--- config.mk ---
export PLATFORM = asap7
export DESIGN_NAME = encoder8x3_scan
export DESIGN_NICKNAME = d
export VERILOG_FILES = /design/src/rtl/encoder8x3_scan.sv
export SDC_FILE = /design/constraint.sdc
export NUM_CORES = 1
export LEC_CHECK = 0
export BUFFER_PORTS_ARGS = -buffer_cell BUFx2_ASAP7_75t_R
export CORE_ASPECT_RATIO = 2
export CORE_MARGIN = 1.5
export CORE_UTILIZATION = 45
export CORNER = TC
export CTS_CLUSTER_DIAMETER = 8
export DETAILED_ROUTE_END_ITERATION = 10
export PLACE_DENSITY_LB_ADDON = 0.1
export SLEW_MARGIN = 20
export SYNTH_ARGS = -nofsm -noshare
export SYNTH_HDL_FRONTEND = slang
export SYNTH_SLANG_ARGS = --single-unit
--- constraint.sdc ---
# times in ps, capacitances in fF
create_clock -name clk -period 300 [get_ports clk]
set_clock_uncertainty 15 [all_clocks]
set_input_delay 0 -clock clk [delete_from_list [all_inputs] [get_ports clk]]
set_output_delay 0 -clock clk [all_outputs]
set_load 3 [all_outputs]
--- src/rtl/encoder8x3_scan.sv ---
// Sequential 8-to-3 encoder: accepts a vector and emits the index of every set
// bit, lowest first, one index per output handshake.
module encoder8x3_scan #(
  parameter int N = 8,  // vector width, must equal 2**W
  parameter int W = 3   // index width
) (
  input  logic         clk,
  input  logic         reset,
  input  logic [N-1:0] d,
  input  logic         in_valid,
  output logic         in_ready,
  output logic [W-1:0] i,
  output logic         out_valid,
  input  logic         out_ready,
  output logic         last,
  output logic         zero
);

  typedef enum logic {S_IDLE, S_SCAN} state_t;

  state_t       r_state;
  logic [N-1:0] r_p;
  logic [W-1:0] r_i;
  logic         r_last;
  logic         r_out_valid;
  logic         r_zero;

  logic         w_accept;
  logic         w_out_xfer;
  logic [N-1:0] w_p_next;

  // Position of the least-significant set bit; 0 for an all-zero vector.
  function automatic logic [W-1:0] lsb_index(input logic [N-1:0] v);
    logic [W-1:0] idx;
    idx = '0;
    for (int k = N - 1; k >= 0; k--) begin
      if (v[k]) idx = W'(k);
    end
    return idx;
  endfunction

  function automatic logic at_most_one_bit(input logic [N-1:0] v);
    return (v & (v - N'(1))) == '0;
  endfunction

  assign in_ready   = (r_state == S_IDLE) && !reset;
  assign w_accept   = in_valid && in_ready;
  assign w_out_xfer = r_out_valid && out_ready;
  // Clearing the lowest set bit of p drops exactly the index being emitted.
  assign w_p_next   = r_p & (r_p - N'(1));

  // NOTE: all state is updated with non-blocking assignments so every register
  // samples the pre-edge values, independent of statement order.
  always_ff @(posedge clk) begin
    if (reset) begin
      r_state     <= S_IDLE;
      r_p         <= '0;
      r_i         <= '0;
      r_last      <= 1'b0;
      r_out_valid <= 1'b0;
      r_zero      <= 1'b0;
    end else begin
      r_zero <= 1'b0;
      unique case (r_state)
        S_IDLE: begin
          if (w_accept) begin
            if (d != '0) begin
              r_p         <= d;
              r_i         <= lsb_index(d);
              r_last      <= at_most_one_bit(d);
              r_out_valid <= 1'b1;
              r_state     <= S_SCAN;
            end else begin
              r_zero <= 1'b1;
            end
          end
        end
        S_SCAN: begin
          if (w_out_xfer) begin
            if (r_last) begin
              r_p         <= '0;
              r_last      <= 1'b0;
              r_out_valid <= 1'b0;
              r_state     <= S_IDLE;
            end else begin
              r_p    <= w_p_next;
              r_i    <= lsb_index(w_p_next);
              r_last <= at_most_one_bit(w_p_next);
            end
          end
        end
        default: r_state <= S_IDLE;
      endcase
    end
  end

  assign i         = r_i;
  assign last      = r_last;
  assign out_valid = r_out_valid;
  assign zero      = r_zero;

endmodule

# After elaboration in Yosys (flattened, before gate mapping)
# Cells that the tools add are included.
[word_totals]
register_bits = 15
elab_cells = 72
[classes]
add_sub_neg = 3
eq_ne = 5
reduce_logical = 11
n_bitwise = 5
mux = 42
[ops]
columns = ["operator", "n"]
rows = [
  ["$mux W3", 20],
  ["$mux W8", 4],
  ["$and A8 B8 Y8", 3],
  ["$sub A8 B1 Y8 const B", 3],
  ["$logic_not A8 Y1", 2],
  ["$pmux W8 S2", 1],
  ["$mux W1", 13],
  ["$reduce_and A4 Y1", 2],
  ["$reduce_bool A8 Y1", 1],
  ["$ne A2 B1 Y1 const B", 3],
  ["$pmux W1 S2", 3],
  ["$pmux W3 S2", 1],
  ["$ne A2 B2 Y1 const B", 2],
  ["$logic_and A1 B1 Y1", 3],
  ["$reduce_and A3 Y1", 1],
  ["$reduce_or A3 Y1", 1],
  ["$not A1 Y1", 2],
  ["$logic_not A1 Y1", 1],
]

# Logic depth before layout (Yosys ltp)
[depth]
depth_word = 13
mapped_depth = 7

# Worst setup path before layout
# OpenSTA, ideal clock, no wires.
[synth_path]
path_type = "register to register"
from = "register r_p[3]"
to = "register r_last (netlist: last)"
path_buffers = 2
path_stages_with_launch = 8
synth_period_minus_slack_ps = 262.2
t_arrival_ps = 229.8
setup_slack_ps = 37.8
path_cell_list = "DFFHQNx1 -> BUFx2 -> AND4x1 -> BUFx3 -> AO21x1 -> AND4x1 -> AND3x1 -> OA21x2"
[synth_between]
elab_chain_len = 8
[synth_lines]
columns = ["element", "line_no", "rtl"]
rows = [
  ["start, declared", "22", "logic [N-1:0] r_p;"],
  ["start signal, assigned", "86", "r_p <= w_p_next;"],
  ["$sub A8 B1 Y8", "50", "assign w_p_next = r_p & (r_p - N'(1));"],
  ["$and A8 B8 Y8 *", "50", ""],
  ["$sub A8 B1 Y8", "43", "return (v & (v - N'(1))) == '0;"],
  ["$and A8 B8 Y8 *", "43", ""],
  ["$logic_not A8 Y1 *", "43", ""],
  ["$mux W1 *", "80", "if (r_last) begin"],
  ["$mux W1 *", "79", "if (w_out_xfer) begin"],
  ["$pmux W1 S2 *", "64", "unique case (r_state)"],
  ["end signal, assigned", "70", "r_last <= at_most_one_bit(d);"],
  ["end signal, assigned", "88", "r_last <= at_most_one_bit(w_p_next);"],
  ["end, declared", "24", "logic r_last;"],
]
# Mark *: on every way between the ends. The rest lies on a longest branch, timed or not. The select of a mux whose other input is x is not followed.
# A chain may end at the register's enable or synchronous reset.

# Worst setup path after layout
[layout_path]
from = "register r_p[2]"
to = "register r_last (netlist: last)"
# The elaborated chain is that of the path after synthesis.

==> results.toml <==
[worst_hold_path]
hp-start = "reset"
min_path_type = "primary input to flop"

[sta]
hold_violations = 0
rsz0062_at_grt = "false"
finalCritPeriodShare_pct = 87.3
finalSetupTns_ps = 0
timing.slew.headroom_pct = 72.4
period_needed_ps = 262
tightest_slew_ps = 88.2
final.setup.worst_slack_ps = 38.2
whs_ps = 2.26
final-max-slew-violation-count = 0
setup_viol = 0
max_clock_freq_mhz = 3820

[synthesis]
synth_top_area_share_pct = 24.6
ys_seq_area_share_pct = 24.6
syn_area_um2 = 17.8
avgSynthCellArea_um2 = 0.114
syn_inst = 156
synthFlopType = "DFFHQNx1"
synth-warning-count = 1
yosys.area.top_type = "DFFHQNx1"
yosysMostFrequentCell = "INVx1"
yosysUniqueCellTypes = 30
ys_ff_latch = 15
async_flop_share_pct = 0
syn-num-nets = 168
yosys-top-cells-count = "INVx1 (17), DFFHQNx1 (15), AO21x1 (11)"
synthTopCellsByArea = "DFFHQNx1 (25%), AO21x1 (5.4%), OR2x2 (4.9%)"

[drt]
firstDrtPassIters = 2
drc = 0
wl_um = 435
wl_m4_um = 28
routed.top_layer = "M5"
avgRoutedWirePerCell_um = 1.67
drtIter0Drc = 50
wl_m3_um = 262
wl_m2_um = 122
vias = 1620
route.antenna.remaining_nets = 0
viasPerCell = 6.21

[cts]
cts_buffers = 3
cts-hold-fix-buffers = 22
cts_setup_buffers = 0
cts_sinks = 15
cts_max_path_buffers = 2
cts_tree = "built"
htree_levels = 1
clk_latency_ps = 45
cts_root_buf = "BUFx2"
ctsResizeCount = 0
cts.clk_slew.worst_paths_ps = 30

[global_routing]
grt_pass1_wl_um = 696
gr-usage-all-layers_pct = 6.06
grt_pass1_vias = 1589
grt_max_degree = 15
grt_overflow = 0

[placed_design]
dp.cells = 235
dp_hpwl_um = 346
io_buffer_count = 18
finalWeightedCongestion = 0.578
dp_slack_ps = 38.4
postPlaceCellArea_um2 = 20.7

[die]
dieArea_um2 = 88.5
die_h_um = 11.9
rows = 32
die_w_um = 7.44
core_area_um2 = 38.3
pin_count = 19
start_util_pct = 46.5

[finish]
area_growth_pct = 28.1
drive_gt1_share_pct = 48.2
nNetsFinal = 210
ff_latch_area_um2 = 4.37
num-fill-cells = 222
multi_input_area_um2 = 11.6
utilization_pct = 59.5
final-instance-count-excl-fill = 261
final_area_um2 = 22.8
n_antenna_cell = 0

[status]
status = "complete, no violations"

[setup_path]
r2r_start = "r_p[2]"
critPathArrivalTime_ps = 283
start_kind = "flop"
end_kind = "flop"
required_ps = 321
criticalPathCategory = "flop to flop"
critPathMaxFanout = 11
cp-startpoint = "r_p[2]"

[pwr]
p_seq_share_pct = 38.4
cellLeakagePower_nw = 19.5
pwr-share-clk_pct = 24.6
power.switching_uw = 58.8
ir_drop_uv = 2750
finalPower_uw = 180
intPower_uw = 121
combPwrFrac_pct = 37.0
sw_frac_of_total_pct = 32.7
power_density_nw_per_um2 = 7890

[run]
cap_violations = 0
cell usage in the layout, fill, tap and decap left out, types with 5 or more instances in the layout:
cell type / count
AND2x2: 9
AND3x1: 9
AO21x1: 11
AOI21x1: 5
BUFx2: 43
BUFx3: 8
DFFHQNx1: 15
INVx1: 17
MAJx2: 5
NAND2x1: 8
NOR2x1: 6
OA211x2: 7
OA21x2: 6
OR2x2: 10
OR3x1: 9
state kept, by name (all words and copies together), names as in the netlist:
name,cells
zero,1
i,3
r_state,1
out_valid,1
last,1
r_p,8
kinds of logic after synthesis:
kind of cell             share of synthesized area, %
AO/OA/AOI/OAI                                    30.5
flip-flops                                       24.6
adder cells (fa/ha/maj)                          3.69
buffers and inverters                            10.1
AND/OR/NAND/NOR                                  31.1
worst max-delay path, cell delays in order (launching register included):
cell and delay [ps]:
DFFHQNx1 60, AND4x1 69, OA211x2 44, OR3x1 17
AND3x1 24, OA21x2 24
layer usage:
layer  track usage [%]  vias to the layer above
M1                   -                      640
M2                9.74                      853
M3                15.2                      106
M4                1.14                       21
M5                2.80                        0
M6                   0                        0
M7                   0                        -
final cells by class:
class                           instances  share of cell area, %
Multi-Input combinational cell        111                   51.0
Sequential cell                        15                   19.2
Tap cell                               64                   8.20
Clock buffer                            4                   1.86
Timing Repair Buffer                   48                   15.9
Inverter                               19                   3.84
worst paths after layout:
kind	endpoint	slack (ps)	depth (start not counted)
max reg2reg	last	38	5
min reg2reg	i[1]	47	1
min	r_p[7]	2	5
max	last	38	5
power groups by stage:
stage | combinational (mW) | sequential, mW | clock, mW
after floorplan | 0.0511 | 0.0701 | 0
after global placement | 0.0608 | 0.0714 | 0
after detailed placement | 0.0612 | 0.0715 | 0
after CTS | 0.0659 | 0.0690 | 0.0446
after global routing | 0.0689 | 0.0694 | 0.0463
final | 0.0665 | 0.0690 | 0.0442
Note: power is estimated with default switching activity, not from simulation.
